<file path="src/rtl/uart_boot_loader_pkg.sv">
// Shared constants and types for the UART boot loader.
// Optional read-back support is enabled with BOOT_READBACK_EN.
package uart_boot_loader_pkg;

    localparam int unsigned BYTE_W = 8;
    localparam int unsigned WORD_W = 32;
    localparam int unsigned LEN_W  = 9;

    localparam logic [31:0] DEF_TIMEOUT_CYCLES = 32'd5_000_000;

    localparam logic [7:0] CMD_WRITE = 8'h57;
    localparam logic [7:0] CMD_GO    = 8'h47;
    localparam logic [7:0] CMD_READ  = 8'h52;
    localparam logic [7:0] ACK_BYTE  = 8'h06;
    localparam logic [7:0] NAK_BYTE  = 8'h15;

    typedef enum logic [3:0] {
        ST_IDLE,
        ST_ADDR,
        ST_LEN,
        ST_DATA,
        ST_CKSUM,
        ST_RESP,
        ST_RD_REQ,
        ST_RD_WAIT,
        ST_RD_CAP,
        ST_RD_SEND
    } state_t;

    typedef enum logic [1:0] {
        OP_WRITE,
        OP_GO,
        OP_READ
    } op_t;

endpackage

</file>
<file path="src/rtl/uart_boot_loader_if.sv">
// Byte link (UART rx/tx) and memory port of the boot loader.
// BOOT_READBACK_EN adds the memory read strobe and read data.
interface uart_boot_loader_if;
    import uart_boot_loader_pkg::*;

    logic              rx_rdy;
    logic [BYTE_W-1:0] rx_data;
    logic              tx_busy;
    logic              tx_ld;
    logic [BYTE_W-1:0] tx_data;
    logic              mem_we;
    logic [WORD_W-1:0] mem_addr;
    logic [WORD_W-1:0] mem_din;
`ifdef BOOT_READBACK_EN
    logic              mem_re;
    logic [WORD_W-1:0] mem_dout;
`endif

    modport master (
        input  rx_rdy, rx_data, tx_busy,
`ifdef BOOT_READBACK_EN
        output mem_re,
        input  mem_dout,
`endif
        output tx_ld, tx_data, mem_we, mem_addr, mem_din
    );

    modport slave (
        output rx_rdy, rx_data, tx_busy,
`ifdef BOOT_READBACK_EN
        input  mem_re,
        output mem_dout,
`endif
        input  tx_ld, tx_data, mem_we, mem_addr, mem_din
    );

endinterface

</file>
<file path="src/rtl/uart_boot_loader_timeout.sv">
// Inter-byte timeout: loadable down-counter, expired flags after TIMEOUT_CYCLES enabled cycles.
module boot_timeout
    import uart_boot_loader_pkg::*;
#(
    parameter logic [31:0] TIMEOUT_CYCLES = DEF_TIMEOUT_CYCLES
) (
    input  logic clk,
    input  logic rst,
    input  logic clr,
    input  logic en,
    output logic expired
);

    logic [31:0] count;

    always_ff @(posedge clk) begin
        if (rst || clr) begin
            count   <= TIMEOUT_CYCLES;
            expired <= 1'b0;
        end else if (en && !expired) begin
            if (count <= 32'd1) begin
                expired <= 1'b1;
            end else begin
                count <= count - 32'd1;
            end
        end
    end

endmodule

</file>
<file path="src/rtl/uart_boot_loader.sv">
// Host download responder: parses W/G frames, writes memory words, replies ACK/NAK, releases CPU.
// Define BOOT_READBACK_EN to add the R (memory read-back) frame.
module uart_boot_loader
    import uart_boot_loader_pkg::*;
#(
    parameter logic [31:0] TIMEOUT_CYCLES = DEF_TIMEOUT_CYCLES,
    parameter logic [31:0] RESET_PC       = 32'h0000_0000
) (
    input  logic                clk,
    input  logic                rst,
    uart_boot_loader_if.master  bus,
    output logic                cpu_hold,
    output logic [WORD_W-1:0]   boot_pc
);

    state_t            state, state_d;
    op_t               op, op_d;
    logic [1:0]        idx, idx_d;
    logic [WORD_W-1:0] addr, addr_d;
    logic [LEN_W-1:0]  cnt, cnt_d;
    logic [BYTE_W-1:0] csum, csum_d;
    logic [BYTE_W-1:0] resp, resp_d;
    logic              go, go_d;
    logic              rel, rel_d;
    logic              tx_ld_q, tx_ld_d;
    logic [BYTE_W-1:0] tx_data_q, tx_data_d;
    logic              mem_we_q, mem_we_d;
    logic [WORD_W-1:0] mem_addr_q, mem_addr_d;
    logic [WORD_W-1:0] mem_din_q, mem_din_d;
    logic              hold_q, hold_d;
    logic [WORD_W-1:0] pc_q, pc_d;
`ifdef BOOT_READBACK_EN
    logic              mem_re_q, mem_re_d;
    logic [WORD_W-1:0] rd_word, rd_word_d;
`endif

    logic timing_c;
    logic expired;

    assign timing_c = (state == ST_ADDR) || (state == ST_LEN) ||
                      (state == ST_DATA) || (state == ST_CKSUM);

    boot_timeout #(.TIMEOUT_CYCLES(TIMEOUT_CYCLES)) u_timeout (
        .clk     (clk),
        .rst     (rst),
        .clr     (bus.rx_rdy || !timing_c),
        .en      (timing_c),
        .expired (expired)
    );

    // Frame parser, word assembler and response sequencer
    always_comb begin
        state_d    = state;
        op_d       = op;
        idx_d      = idx;
        addr_d     = addr;
        cnt_d      = cnt;
        csum_d     = csum;
        resp_d     = resp;
        go_d       = go;
        rel_d      = 1'b0;
        tx_ld_d    = 1'b0;
        tx_data_d  = tx_data_q;
        mem_we_d   = 1'b0;
        mem_addr_d = mem_addr_q;
        mem_din_d  = mem_din_q;
        hold_d     = rel ? 1'b0 : hold_q;
        pc_d       = pc_q;
`ifdef BOOT_READBACK_EN
        mem_re_d   = 1'b0;
        rd_word_d  = rd_word;
`endif
        if (timing_c && expired) begin
            state_d = ST_RESP;
            resp_d  = NAK_BYTE;
            go_d    = 1'b0;
        end else begin
            case (state)
                ST_IDLE: if (bus.rx_rdy) begin
                    csum_d = '0;
                    idx_d  = '0;
                    go_d   = 1'b0;
                    case (bus.rx_data)
                        CMD_WRITE: begin op_d = OP_WRITE; state_d = ST_ADDR; end
                        CMD_GO:    begin op_d = OP_GO;    state_d = ST_ADDR; end
`ifdef BOOT_READBACK_EN
                        CMD_READ:  begin op_d = OP_READ;  state_d = ST_ADDR; end
`endif
                        default: ;
                    endcase
                end
                ST_ADDR: if (bus.rx_rdy) begin
                    csum_d = csum + bus.rx_data;
                    idx_d  = idx + 2'd1;
                    if (idx == 2'd3) begin
                        addr_d  = {addr[23:0], bus.rx_data[7:2], 2'b00};
                        state_d = (op == OP_GO) ? ST_CKSUM : ST_LEN;
                    end else begin
                        addr_d = {addr[23:0], bus.rx_data};
                    end
                end
                ST_LEN: if (bus.rx_rdy) begin
                    csum_d  = csum + bus.rx_data;
                    cnt_d   = (bus.rx_data == 8'h00) ? 9'd256 : {1'b0, bus.rx_data};
                    idx_d   = '0;
                    state_d = (op == OP_WRITE) ? ST_DATA : ST_CKSUM;
                end
                ST_DATA: if (bus.rx_rdy) begin
                    csum_d    = csum + bus.rx_data;
                    mem_din_d = {mem_din_q[23:0], bus.rx_data};
                    idx_d     = idx + 2'd1;
                    if (idx == 2'd3) begin
                        mem_we_d   = 1'b1;
                        mem_addr_d = addr;
                        addr_d     = addr + 32'd4;
                        cnt_d      = cnt - 9'd1;
                        if (cnt == 9'd1) state_d = ST_CKSUM;
                    end
                end
                ST_CKSUM: if (bus.rx_rdy) begin
                    state_d = ST_RESP;
                    if (bus.rx_data == csum) begin
                        resp_d = ACK_BYTE;
                        go_d   = (op == OP_GO);
`ifdef BOOT_READBACK_EN
                        if (op == OP_READ) state_d = ST_RD_REQ;
`endif
                    end else begin
                        resp_d = NAK_BYTE;
                        go_d   = 1'b0;
                    end
                end
                // A GO re-raises cpu_hold for one cycle while boot_pc updates
                ST_RESP: if (!bus.tx_busy) begin
                    tx_ld_d   = 1'b1;
                    tx_data_d = resp;
                    state_d   = ST_IDLE;
                    if (go) begin
                        pc_d   = addr;
                        hold_d = 1'b1;
                        rel_d  = 1'b1;
                    end
                end
`ifdef BOOT_READBACK_EN
                ST_RD_REQ: begin
                    mem_re_d   = 1'b1;
                    mem_addr_d = addr;
                    state_d    = ST_RD_WAIT;
                end
                ST_RD_WAIT: state_d = ST_RD_CAP;
                ST_RD_CAP: begin
                    rd_word_d = bus.mem_dout;
                    idx_d     = '0;
                    state_d   = ST_RD_SEND;
                end
                ST_RD_SEND: if (!bus.tx_busy) begin
                    tx_ld_d   = 1'b1;
                    tx_data_d = rd_word[31:24];
                    rd_word_d = {rd_word[23:0], 8'h00};
                    idx_d     = idx + 2'd1;
                    if (idx == 2'd3) begin
                        addr_d  = addr + 32'd4;
                        cnt_d   = cnt - 9'd1;
                        state_d = (cnt == 9'd1) ? ST_RESP : ST_RD_REQ;
                    end
                end
`endif
                default: state_d = ST_IDLE;
            endcase
        end
    end

    always_ff @(posedge clk) begin
        if (rst) begin
            state      <= ST_IDLE;
            op         <= OP_WRITE;
            idx        <= '0;
            addr       <= '0;
            cnt        <= '0;
            csum       <= '0;
            resp       <= '0;
            go         <= 1'b0;
            rel        <= 1'b0;
            tx_ld_q    <= 1'b0;
            tx_data_q  <= '0;
            mem_we_q   <= 1'b0;
            mem_addr_q <= '0;
            mem_din_q  <= '0;
            hold_q     <= 1'b1;
            pc_q       <= RESET_PC;
`ifdef BOOT_READBACK_EN
            mem_re_q   <= 1'b0;
            rd_word    <= '0;
`endif
        end else begin
            state      <= state_d;
            op         <= op_d;
            idx        <= idx_d;
            addr       <= addr_d;
            cnt        <= cnt_d;
            csum       <= csum_d;
            resp       <= resp_d;
            go         <= go_d;
            rel        <= rel_d;
            tx_ld_q    <= tx_ld_d;
            tx_data_q  <= tx_data_d;
            mem_we_q   <= mem_we_d;
            mem_addr_q <= mem_addr_d;
            mem_din_q  <= mem_din_d;
            hold_q     <= hold_d;
            pc_q       <= pc_d;
`ifdef BOOT_READBACK_EN
            mem_re_q   <= mem_re_d;
            rd_word    <= rd_word_d;
`endif
        end
    end

    assign bus.tx_ld    = tx_ld_q;
    assign bus.tx_data  = tx_data_q;
    assign bus.mem_we   = mem_we_q;
    assign bus.mem_addr = mem_addr_q;
    assign bus.mem_din  = mem_din_q;
`ifdef BOOT_READBACK_EN
    assign bus.mem_re   = mem_re_q;
`endif
    assign cpu_hold     = hold_q;
    assign boot_pc      = pc_q;

endmodule

</file>
<file path="src/flat_wrapper.sv">
// flat-port wrapper written by rule: the top's interface ports become plain ports
module uart_boot_loader_flat import uart_boot_loader_pkg::*;
#(
    parameter logic [31:0] TIMEOUT_CYCLES = DEF_TIMEOUT_CYCLES,
    parameter logic [31:0] RESET_PC       = 32'h0000_0000
)
  (clk, rst, cpu_hold, boot_pc, bus_rx_rdy, bus_rx_data, bus_tx_busy, bus_tx_ld, bus_tx_data, bus_mem_we, bus_mem_addr, bus_mem_din);
  uart_boot_loader_if bus_i ();
  input  logic clk;
  input  logic rst;
  output logic cpu_hold;
  output logic [WORD_W-1:0] boot_pc;
  input wire logic [$bits(bus_i.rx_rdy)-1:0] bus_rx_rdy;
  input wire logic [$bits(bus_i.rx_data)-1:0] bus_rx_data;
  input wire logic [$bits(bus_i.tx_busy)-1:0] bus_tx_busy;
  output wire logic [$bits(bus_i.tx_ld)-1:0] bus_tx_ld;
  output wire logic [$bits(bus_i.tx_data)-1:0] bus_tx_data;
  output wire logic [$bits(bus_i.mem_we)-1:0] bus_mem_we;
  output wire logic [$bits(bus_i.mem_addr)-1:0] bus_mem_addr;
  output wire logic [$bits(bus_i.mem_din)-1:0] bus_mem_din;
  assign bus_i.rx_rdy = bus_rx_rdy;
  assign bus_i.rx_data = bus_rx_data;
  assign bus_i.tx_busy = bus_tx_busy;
  assign bus_tx_ld = bus_i.tx_ld;
  assign bus_tx_data = bus_i.tx_data;
  assign bus_mem_we = bus_i.mem_we;
  assign bus_mem_addr = bus_i.mem_addr;
  assign bus_mem_din = bus_i.mem_din;
  uart_boot_loader #(.TIMEOUT_CYCLES(TIMEOUT_CYCLES), .RESET_PC(RESET_PC)) u_core (.clk(clk), .rst(rst), .bus(bus_i), .cpu_hold(cpu_hold), .boot_pc(boot_pc));
endmodule
</file>
<file path="config.mk">
export PLATFORM = ihp-sg13g2
export DESIGN_NAME = uart_boot_loader_flat
export DESIGN_NICKNAME = d
export VERILOG_FILES = /design/src/rtl/uart_boot_loader_pkg.sv /design/src/rtl/uart_boot_loader_if.sv /design/src/rtl/uart_boot_loader_timeout.sv /design/src/rtl/uart_boot_loader.sv /design/src/flat_wrapper.sv
export SDC_FILE = /design/constraint.sdc
export NUM_CORES = 1
export LEC_CHECK = 0
export ABC_CLOCK_PERIOD_IN_PS = 2500
export BUFFER_PORTS_ARGS = -buffer_cell sg13g2_buf_2
export CORE_AREA = 20 20 258 261
export CTS_BUF_LIST = sg13g2_buf_8
export CTS_CLUSTER_DIAMETER = 120
export CTS_CLUSTER_SIZE = 6
export DETAILED_ROUTE_END_ITERATION = 8
export DIE_AREA = 0 0 278 281
export GPL_TIMING_DRIVEN = 0
export HOLD_SLACK_MARGIN = 0.03
export SYNTH_ARGS = -nofsm -noshare
export SYNTH_HDL_FRONTEND = slang
export SYNTH_HIERARCHICAL = 1
export SYNTH_SLANG_ARGS = --single-unit
</file>
<file path="constraint.sdc">
create_clock -name clk -period 2.5 [get_ports clk]
set_input_delay 0.375 -clock clk [delete_from_list [all_inputs] [get_ports clk]]
set_output_delay 0.375 -clock clk [all_outputs]
set_load 0.03 [all_outputs]
</file>
==> reports/results.txt, run 1 <==
minimum clock period: 2242 ps
DRC viols: 0
Core Rows: 63
placer congestion estimate: 0.4841
max-fanout violation count: 1
DIE HEIGHT: 281 um
synthesized cell area: 18,470 um^2
share of the synthesized area in the top cell type: 0.5172
Post-Synthesis Cells: 1,192
total track usage: 0.07153
Finished Layout Cells: 1,619
RSZ-0062 raised after global routing: false
CTS tree: done
critical path, cell by cell: buf_2 > buf_1 > inv_1 > nand2_1 > a21oi_2 > nand2_2 > a21oi_2 > buf_2 > buf_1 > buf_2 > buf_1 > a22oi_1 > nor2_1
Via Count: 9,670
Max Used Layer: Metal5
skew final: 4.509 ps
Worst EP required: 2680 ps
CP Launch Type: flip-flop
final std cell area, no fill: 22,570 um^2
Setup CP Type: flip-flop to flip-flop
crit-path leading delay family: buffers and inverters
worst skew pair latency: 310 ps
Worst-Margin Slew: 582.3 ps
Tap Count: 0
library cells used by synthesis: 37
CP max stage delay: 200 ps
setup bufs post-CTS: 0
PortBufs: 106
most common cell after layout, fill and taps aside: nand2_1
# diodes: 0
Leak: 2208 nW
status: complete, but fails checks
vias in the first global route: 9,548
max-cap viol count: 0
Routed WL per cell: 26.63 um
Final Hold Viols: 0
fmax: 0.4460 GHz
ys flop type: dfrbpq_1
WL Metal3: 18,870 um
Synth area leaders: dfrbpq_1, nand2_1, a21oi_1
Clock Tree Buf Depth: 3
endpoints failing setup: 0
number of DRC markers in iteration 0: 687
Yosys reg bits: 195
Hold WC Path Type: flip-flop to flip-flop
Initial Util: 0.3265
H-tree Lvls: 5
overall power: 0.006838 W
CTS root buf: buf_8
register area share after synthesis: 0.5172
synth warn: 5
post-DP HPWL: 33,830 um
area grow syn2layout: 22.21%
Vias/cell: 5.973
Core Area: 56,580 um^2
CP Capture Type: flip-flop
initial antenna violation count: 0
commonest non-fill, non-tap cells in the layout: nand2_1, dfrbpq_1, tiehi
Max VDD drop: 5.150 mV
DIE AREA: 78,120 um^2
largest net degree at the start of global routing: 17
failing checks: fanout limit
Ports: 119
GR Overflow Total: 0
first-pass GRT wire length: 65,740 um
placed insts: 1,567
WL Metal2: 20,880 um
PwrDens: 302.9 nW/um^2
share of layout cells above drive strength 1: 0.1192
fin crit share: 0.8969
Fill cells: 3,597
WL final: 43,120 um
CTS sink count: 195
CP bufs+invs: 7
crit path max fanout: 8
Die W: 278 um
post-synthesis cell type with the largest combined area: dfrbpq_1
highest-delay cell along the critical path: buf_1
worst rel slew slack: 0.7678
CTS Buf Count: 49
WL Metal4: 3225 um
Routed Antenna Nets: 0
syn avg cell area: 15.50 um^2
Final nets: 1,630
WP data arrival: 2420 ps
Final Slew Violations: 0
1st-pass router iterations: 5
area post-placement: 21,390 um^2
Worst-path clk slew: 30 ps
-- timing repair --
action / CTS / global route
resized for setup: 1 / 2
hold buffers: 0 / 0
pin swaps: 0 / 0
setup endpoints to repair: 3 / 19
-- where the power goes --
group	internal (W)	switching, W	total (W)
clock network	0.00144	0.000865	0.00231
logic	0.0000789	0.000208	0.000287
registers	0.00423	0.0000128	0.00424
total	0.00575	0.00109	0.00684
-- synthesized netlist by cell type (5+ instances only) --
| cell | number |
|---|---|
| nand2_1 | 196 |
| dfrbpq_1 | 195 |
| a21oi_1 | 133 |
| o21ai_1 | 89 |
| buf_1 | 82 |
| nor2_1 | 76 |
| a22oi_1 | 67 |
| inv_1 | 67 |
| nor3_1 | 38 |
| nand3_1 | 25 |
| nand2b_1 | 24 |
| and2_1 | 20 |
| buf_2 | 20 |
| nand4_1 | 17 |
| nor4_1 | 17 |
| a21o_1 | 16 |
| or2_1 | 15 |
| and3_1 | 11 |
| nand3b_1 | 11 |
| mux2_1 | 10 |
| or4_1 | 10 |
| and4_1 | 9 |
| or3_1 | 8 |
| xnor2_1 | 8 |
| a221oi_1 | 6 |
| buf_8 | 5 |
-- stage by stage --
stage / setup TNS, ps / worst slack, ps / hold slack [ps] / utilization
2_1_floorplan: 0 / 768.3 / 237.6 / -
3_3_place_gp: 0 / 184.0 / 242.5 / 0.3686
4_1_cts: 0 / 112.5 / 242.8 / 0.3988
6_report: 0 / 257.7 / 259.5 / 0.3990
5_1_grt: 0 / 50.08 / 262.7 / 0.3990
3_5_place_dp: -14.60 / -14.60 / 256.4 / 0.3780
-- kinds of logic (layout without fill, tap and decap cells) --
kind of cell / after synthesis / count (layout) / share of synthesized area
other: 3 / 199 / 0.001179
xor gates and xnor gates: 10 / 10 / 0.007859
buffers and inverters: 176 / 407 / 0.06975
AOI/OAI and AO/OA: 313 / 313 / 0.1657
and+or+nand+nor: 485 / 485 / 0.2285
DFF: 195 / 195 / 0.5172
muxes: 10 / 10 / 0.009824
-- worst reg2reg max path, stage by stage, from the launching register on --
cell and delay, ps:
dfrbpq_1 170, buf_2 70, buf_1 140, inv_1 140
nand2_1 130, a21oi_2 190, nand2_2 190, a21oi_2 160
buf_2 130, buf_1 190, buf_2 160, buf_1 200
a22oi_1 150, nor2_1 90
-- registers in the layout, summed over array words and instances (netlist names) --
name                      cells
u_core/csum                   8
u_core/bus.tx_data            3
u_core/rel                    1
u_core/resp                   3
u_core/idx                    2
u_core/op                     1
u_core/cnt                    9
u_core/state                  3
u_core/bus.mem_we             1
u_core/addr                  32
u_core/boot_pc               32
u_core/bus.mem_din           32
u_core/bus.tx_ld              1
u_core/u_timeout/expired      1
u_core/cpu_hold               1
u_core/bus.mem_addr          32
u_core/go                     1
u_core/u_timeout/count       32
-- area by class of cell --
cell class / instances / area (um^2) / share of cell area
Multi-Input combinational cell: 818 / 7626 / 0.3378
Timing Repair Buffer: 179 / 1491 / 0.06607
Inverter: 67 / 364.7 / 0.01615
Sequential cell: 195 / 9553 / 0.4232
Tie cell: 199 / 1444 / 0.06398
Clock inverter: 3 / 16.33 / 0.0007234
Buffer: 109 / 923.5 / 0.04091
Clock buffer: 49 / 1156 / 0.05120
-- worst paths after layout --
| kind | from | to | slack, ps | cells after the start |
|---|---|---|---|---|
| worst max register to register | u_core/state[1] | u_core/addr[8] | 260 | 13 |
| worst min-delay path | u_core/rel | u_core/cpu_hold | 260 | 1 |
| worst max-delay path | u_core/state[1] | u_core/addr[8] | 260 | 13 |
| worst min register to register | u_core/rel | u_core/cpu_hold | 260 | 1 |
-- routing by layer --
| layer | global-route usage | up-vias |
|---|---|---|
| Metal5 | 0 | - |
| Metal1 | - | 4892 |
| Metal2 | 0.1734 | 4381 |
| Metal4 | 0.006141 | 17 |
| Metal3 | 0.1129 | 380 |
(Power assumes the default switching activity.)
==> run 2, diff against run 1 <==
Settings changed: ABC_AREA set to 1, CORE_AREA 20 20 258 261 to 20 20 255 258, DIE_AREA 0 0 278 281 to 0 0 275 278.
==> run 2 against run 1 <==
Net effect: the run still ends with fanout limit unresolved; die area decreased by 2.1%; synthesized area decreased by 2.3%; total power increased by 3.4%; via count decreased by 5.8%; highest routed layer unchanged.
==> reports/results.txt, run 2 <==
status: complete, but fails checks (unchanged)
failing checks: fanout limit (unchanged)
count leader, synth: dfrbpq_1 (was nand2_1)
placed insts: 1,559 (was 1,567)
Die W: 275 um (was 278 um)
CTS Buf Count: 49 (unchanged)
initial antenna violation count: 0 (unchanged)
commonest non-fill, non-tap cells in the layout: tiehi, dfrbpq_1, nand2_1 (was nand2_1, dfrbpq_1, tiehi)
FF-to-FF Start: u_core/addr[2] (was u_core/state[1])
Yosys reg bits: 195 (unchanged)
Final Slew Violations: 0 (unchanged)
Max VDD drop: 4.162 mV (was 5.150 mV)
first-pass GRT wire length: 61,900 um (was 65,740 um)
WHS Endpoint: u_core/bus.tx_data[1] (was u_core/cpu_hold)
Leak: 2130 nW (was 2208 nW)
fmax: 0.4284 GHz (was 0.4460 GHz)
# diodes: 0 (unchanged)
DRC viols: 0 (unchanged)
GR Overflow Total: 0 (unchanged)
Hold WC Path Type: flip-flop to flip-flop (unchanged)
Worst-path clk slew: 30 ps (about the same)
CTS root buf: buf_8 (unchanged)
Setup TNS Final: 0 ps (unchanged)
post-DP HPWL: 32,150 um (was 33,830 um)
minimum clock period: 2334 ps (was 2242 ps)
Vias/cell: 5.603 (was 5.973)
Core Rows: 62 (was 63)
worst skew pair latency: 320 ps (was 310 ps)
skew final: 7.112 ps (was 4.509 ps)
DIE AREA: 76,450 um^2 (was 78,120 um^2)
Seq pwr share: 0.606 (was 0.621)
Hold Path Origin: u_core/resp[1] (was u_core/rel)
NetSw: 0.001207 W (was 0.001086 W)
area occupied by multi-input gates: 6995 um^2 (was 7626 um^2)
CP Capture Type: flip-flop (unchanged)
Worst EP required: 2680 ps (about the same)
Core Area: 55,010 um^2 (was 56,580 um^2)
PwrDens: 317.7 nW/um^2 (was 302.9 nW/um^2)
combinational fraction of design power: 0.067 (was 0.042)
cell-internal power: 0.005865 W (was 0.005750 W)
Setup CP Type: flip-flop to flip-flop (unchanged)
number of DRC markers in iteration 0: 478 (was 687)
CP bufs+invs: 1 (was 7)
syn avg cell area: 15.15 um^2 (was 15.50 um^2)
CTS sink count: 195 (unchanged)
share of layout cells above drive strength 1: 0.1371 (was 0.1192)
1st-pass router iterations: 4 (was 5)
hold path depth: 2 (was 1)
commonest cells in the netlist: dfrbpq_1, nand2_1, a21oi_1, o21ai_1, inv_1 (was nand2_1, dfrbpq_1, a21oi_1, o21ai_1, buf_1)
area grow syn2layout: 23.36% (was 22.21%)
DIE HEIGHT: 278 um (was 281 um)
max-cap viol count: 0 (unchanged)
register area share after synthesis: 0.5291 (was 0.5172)
Worst-Margin Slew: 413.2 ps (was 582.3 ps)
PortBufs: 114 (was 106)
placer congestion estimate: 0.4882 (was 0.4841)
CP max stage delay: 220 ps (was 200 ps)
Critical Path Start: u_core/addr[2] (was u_core/state[1])
critical path, cell by cell: nand2_2 > nor3_2 > nand4_1 > nor3_2 > nand4_1 > nor3_2 > nand4_1 > nor3_2 > buf_1 > nand4_1 > nor3_2 > nand3_1 > nand2_1 > nand3_1 > nand2_1 > a21oi_1 (was buf_2 > buf_1 > inv_1 > nand2_1 > a21oi_2 > nand2_2 > a21oi_2 > buf_2 > buf_1 > buf_2 > buf_1 > a22oi_1 > nor2_1)
Clock Tree Buf Depth: 3 (unchanged)
R2R Setup Slk: 170 ps (was 260 ps)
Post-Synthesis Cells: 1,192 (unchanged)
Ports: 119 (unchanged)
H-tree Lvls: 5 (unchanged)
share of the synthesized area in the top cell type: 0.5291 (was 0.5172)
highest-delay cell along the critical path: dfrbpq_2 (was buf_1)
Routed WL per cell: 24.87 um (was 26.63 um)
synth warn: 5 (unchanged)
WL final: 40,440 um (was 43,120 um)
WP data arrival: 2510 ps (was 2420 ps)
Post-CTS Hold Buffers: 0 (unchanged)
clock share of power: 0.327 (was 0.337)
Fill cells: 3,474 (was 3,597)
crit-path leading delay family: simple AND/OR/NAND/NOR gates (was buffers and inverters)
CP Launch Type: flip-flop (unchanged)
total track usage: 0.06952 (was 0.07153)
Via Count: 9,110 (was 9,670)
max-fanout violation count: 1 (unchanged)
crit path max fanout: 5 (was 8)
library cells used by synthesis: 33 (was 37)
Switching Fraction: 0.1707 (was 0.1589)
Final nets: 1,637 (was 1,630)
Tap Count: 0 (unchanged)
FF/Latch Area: 9558 um^2 (was 9553 um^2)
Reg-to-Reg End: u_core/addr[31] (was u_core/addr[8])
fin crit share: 0.9338 (was 0.8969)
CTS tree: done (unchanged)
Finished Layout Cells: 1,626 (was 1,619)
largest net degree at the start of global routing: 17 (unchanged)
synthesized cell area: 18,050 um^2 (was 18,470 um^2)
Synth area leaders: dfrbpq_1, a21oi_1, o21ai_1 (was dfrbpq_1, nand2_1, a21oi_1)
endpoints failing setup: 0 (unchanged)
Reg2Reg Depth: 16 (was 13)
ys flop type: dfrbpq_1 (unchanged)
most common cell after layout, fill and taps aside: tiehi (was nand2_1)
overall power: 0.007074 W (was 0.006838 W)
Routed Antenna Nets: 0 (unchanged)
Final Hold Viols: 0 (unchanged)
Crit path top cell by count: nor3_2
Initial Util: 0.3282 (was 0.3265)
worst rel slew slack: 0.8352 (was 0.7678)
vias in the first global route: 9,073 (was 9,548)
post-synthesis cell type with the largest combined area: dfrbpq_1 (unchanged)
-- run 2: repair_timing --
| action | CTS | global route |
|---|---|---|
| setup buffers | 6 | 9 |
| pin swaps | 5 | 9 |
| resized for setup | 6 | 10 |
| setup endpoints to repair | 38 | 63 |
-- run 2: worst register-to-register path: stages (launching register included) --
cell and delay (ps):
dfrbpq_2 220, nand2_2 80, nor3_2 130, nand4_1 190
nor3_2 130, nand4_1 170, nor3_2 150, nand4_1 190
nor3_2 160, buf_1 110, nand4_1 190, nor3_2 160
nand3_1 100, nand2_1 50, nand3_1 70, nand2_1 40
a21oi_1 60
-- run 2: metrics by stage --
step                      instance area, um^2  hold slack (ps)  worst slack, ps  utilization
after global routing                    22270            298.2          -0.8726       0.4048
after floorplan                         19480            266.8            230.7            -
final                                   22270            283.6            165.5       0.4048
after global placement                  20510            277.2           -272.5       0.3728
after CTS                               22180            281.0            6.848       0.4031
after detailed placement                20920            273.8           -316.5       0.3804
-- run 2: cell families after synthesis --
kind of cell / count (synthesis) / share of synthesized area
AO/OA/AOI/OAI: 367 / 0.1894
XOR/XNOR: 36 / 0.02894
buffers and inverters: 223 / 0.08342
flip-flops: 195 / 0.5291
other: 3 / 0.001206
AND/OR/NAND/NOR: 368 / 0.1678
-- run 2: routing by layer --
layer | wire length [um] | GRT usage | vias to the layer above
Metal3 | 17680 | 0.1094 | 253
Metal4 | 1584 | 0.001244 | 2
Metal2 | 21160 | 0.1748 | 4107
Metal1 | - | - | 4748
Metal5 | 11 | 0 | -
-- run 2: power groups by stage --
stage	sequential [W]	combinational, W	clock (W)
finish	0.00429	0.000470	0.00232
global route	0.00429	0.000523	0.00249
CTS	0.00429	0.000464	0.00235
detailed placement	0.00432	0.000461	0
global placement	0.00432	0.000431	0
floorplan	0.00432	0.000331	0
-- run 2: how the worst max path moves through the flow --
stage,to,slack [ps],cells after the start
2_1_floorplan,u_core/addr[28],230,14
3_3_place_gp,u_core/addr[28],-270,14
3_5_place_dp,u_core/addr[28],-320,14
4_1_cts,u_core/boot_pc[31],7,11
5_1_grt,u_core/addr[31],-0.9,16
6_report,u_core/addr[31],170,16
-- run 2: area by class of cell --
class,count,share of cell area
Inverter,157,0.03878
Timing Repair Buffer,186,0.07137
Buffer,66,0.02909
Multi-Input combinational cell,771,0.3141
Tie cell,199,0.06485
Clock buffer,49,0.05190
Clock inverter,3,0.0007333
Sequential cell,195,0.4292
==> run 3, diff against run 2 <==
Settings changed: ABC_CLOCK_PERIOD_IN_PS 2500 to 2200, GPL_TIMING_DRIVEN 0 to not set.
Clock period 2.5 ns to 2.2 ns, I/O delays scaled along.
==> run 3 against run 2 <==
Net effect: the flow still finishes with violations (fanout limit); design area decreased by 1.6%; sequential cell count unchanged; sequential power increased by 14%; non-clock buffer count decreased by 28; register-to-register slack got worse by 130 ps; maximum frequency increased by 7.8%; via count decreased by 4.6%; die area unchanged; final cell count decreased by 1.7%; clock power increased by 15%.
==> reports/results.txt, run 3 (synthesized netlist as in run 2, its figures left out) <==
Core Area: 55,010 um^2 (unchanged)
first-pass GRT wire length: 57,050 um (was 61,900 um)
Setup CP Type: flip-flop to flip-flop (unchanged)
failing checks: fanout limit (unchanged)
minimum clock period: 2165 ps (was 2334 ps)
max-fanout violation count: 1 (unchanged)
worst rel slew slack: 0.8748 (was 0.8352)
WP data arrival: 2350 ps (was 2510 ps)
most common cell after layout, fill and taps aside: tiehi (unchanged)
Max VDD drop: 6.711 mV (was 4.162 mV)
Hold WC Path Type: input pin to flip-flop (was flip-flop to flip-flop)
highest-delay cell along the critical path: nand4_1 (was dfrbpq_2)
smallest hold slack: 179.0 ps (was 283.6 ps)
CTS sink count: 195 (unchanged)
Worst EP required: 2380 ps (was 2680 ps)
hold path depth: 2 (unchanged)
CTS tree: done (unchanged)
Core Rows: 62 (unchanged)
CTS Buf Count: 49 (unchanged)
vias in the first global route: 8,717 (was 9,073)
Fill cells: 3,513 (was 3,474)
initial antenna violation count: 0 (unchanged)
DRC viols: 0 (unchanged)
WL Metal2: 19,790 um (was 21,160 um)
Final Slew Violations: 0 (unchanged)
Vias/cell: 5.433 (was 5.603)
critical path, cell by cell: nand2_2 > nor3_2 > nand4_1 > nor3_2 > nand4_1 > nor3_2 > nand4_1 > nor3_2 > nand4_1 > nor3_2 > buf_8 > nand3_1 > nand2_1 > nand3_1 > nand2_1 > a21oi_2 (was nand2_2 > nor3_2 > nand4_1 > nor3_2 > nand4_1 > nor3_2 > nand4_1 > nor3_2 > buf_1 > nand4_1 > nor3_2 > nand3_1 > nand2_1 > nand3_1 > nand2_1 > a21oi_1)
WL Metal4: 819 um (was 1584 um)
Post-CTS Hold Buffers: 0 (unchanged)
Routed Antenna Nets: 0 (unchanged)
Reg2Reg Depth: 16 (unchanged)
fin crit share: 0.9842 (was 0.9338)
Initial Util: 0.3282 (unchanged)
PortBufs: 114 (unchanged)
Via Count: 8,687 (was 9,110)
Worst-path clk slew: 30 ps (about the same)
area post-placement: 20,650 um^2 (was 20,920 um^2)
status: complete, but fails checks (unchanged)
total track usage: 0.06263 (was 0.06952)
largest net degree at the start of global routing: 17 (unchanged)
# diodes: 0 (unchanged)
CP Launch Type: flip-flop (unchanged)
Worst-Margin Slew: 313.9 ps (was 413.2 ps)
DIE AREA: 76,450 um^2 (unchanged)
Final Hold Viols: 0 (unchanged)
PwrDens: 364.0 nW/um^2 (was 317.7 nW/um^2)
Die W: 275 um (unchanged)
final std cell area, no fill: 21,920 um^2 (was 22,270 um^2)
share of layout cells above drive strength 1: 0.1345 (was 0.1371)
Leak: 2144 nW (was 2130 nW)
Tap Count: 0 (unchanged)
RSZ-0062 raised after global routing: true
CP Capture Type: flip-flop (unchanged)
skew final: 8.756 ps (was 7.112 ps)
crit path max fanout: 6 (was 5)
1st-pass router iterations: 4 (unchanged)
max-cap viol count: 0 (unchanged)
placer congestion estimate: 0.4860 (was 0.4882)
Final nets: 1,609 (was 1,637)
Clock Tree Buf Depth: 3 (unchanged)
Routed WL per cell: 22.80 um (was 24.87 um)
Max Used Layer: Metal4 (was Metal5)
CTS root buf: buf_8 (unchanged)
worst skew pair latency: 310 ps (was 320 ps)
endpoints failing setup: 0 (unchanged)
Crit path top cell by count: nor3_2 (unchanged)
area grow syn2layout: 21.42% (was 23.36%)
number of DRC markers in iteration 0: 404 (was 478)
WL final: 36,450 um (was 40,440 um)
Ports: 119 (unchanged)
WL Metal3: 15,840 um (was 17,680 um)
DIE HEIGHT: 278 um (unchanged)
GR Overflow Total: 0 (unchanged)
H-tree Lvls: 5 (unchanged)
fmax: 0.4619 GHz (was 0.4284 GHz)
post-DP HPWL: 28,490 um (was 32,150 um)
commonest non-fill, non-tap cells in the layout: tiehi, dfrbpq_1, nand2_1 (unchanged)
CP max stage delay: 210 ps (was 220 ps)
-- run 3: final cells by class --
type | count | area [um^2] | area share
clock buffers | 49 | 1156 | 0.05273
clock inverters | 4 | 21.77 | 0.0009933
inverters | 157 | 863.7 | 0.03940
multi-input cells | 771 | 6993 | 0.3190
flip-flops and latches | 195 | 9560 | 0.4361
tie cells | 199 | 1444 | 0.06589
repair buffers | 224 | 1882 | 0.08584
-- run 3: worst max-delay path: cells and delay by family (launching register included) --
kind / cells / cell delay [ps]
AND/OR/NAND/NOR: 14 / 1700
flip-flops: 1 / 190
buffers and inverters: 1 / 110
AO/OA/AOI/OAI: 1 / 60
-- run 3: report_power, final --
part | switching [W] | total (W) | internal (W)
logic | 0.000321 | 0.000446 | 0.000126
clock network | 0.00102 | 0.00266 | 0.00164
registers | 0.0000272 | 0.00487 | 0.00484
total | 0.00137 | 0.00798 | 0.00661
-- run 3: through the flow --
step,total power [W],instances,util,setup slack [ps],setup TNS [ps]
CTS,0.008017,1593,0.3973,21.29,0
detailed placement,0.005352,1539,0.3754,24.89,0
global placement,0.005341,1539,0.3754,67.66,0
floorplan,0.005288,1388,-,-40.62,-84.08
global route,0.008235,1599,0.3985,-153.6,-713.1
finish,0.007979,1599,0.3985,34.84,0
-- run 3: what timing repair did --
item	in CTS	in global routing
setup endpoints to repair	2	10
setup buffers	1	6
endpoints found under the hold margin	0	0
resized for setup	0	6
pin swaps	1	6
-- run 3: path summary, 6_finish.rpt --
path / startpoint / endpoint / slack [ps]
min: rst / u_core/csum[4] / 180
min reg2reg: u_core/resp[0] / u_core/bus.tx_data[0] / 290
max reg2reg: u_core/addr[2] / u_core/addr[29] / 30
max: u_core/addr[2] / u_core/addr[29] / 30
-- run 3: metal layers --
layer,vias to the layer above,global-route usage
Metal1,4690,-
Metal2,3832,0.1588
Metal3,165,0.09839
Metal4,0,0
Metal5,-,0
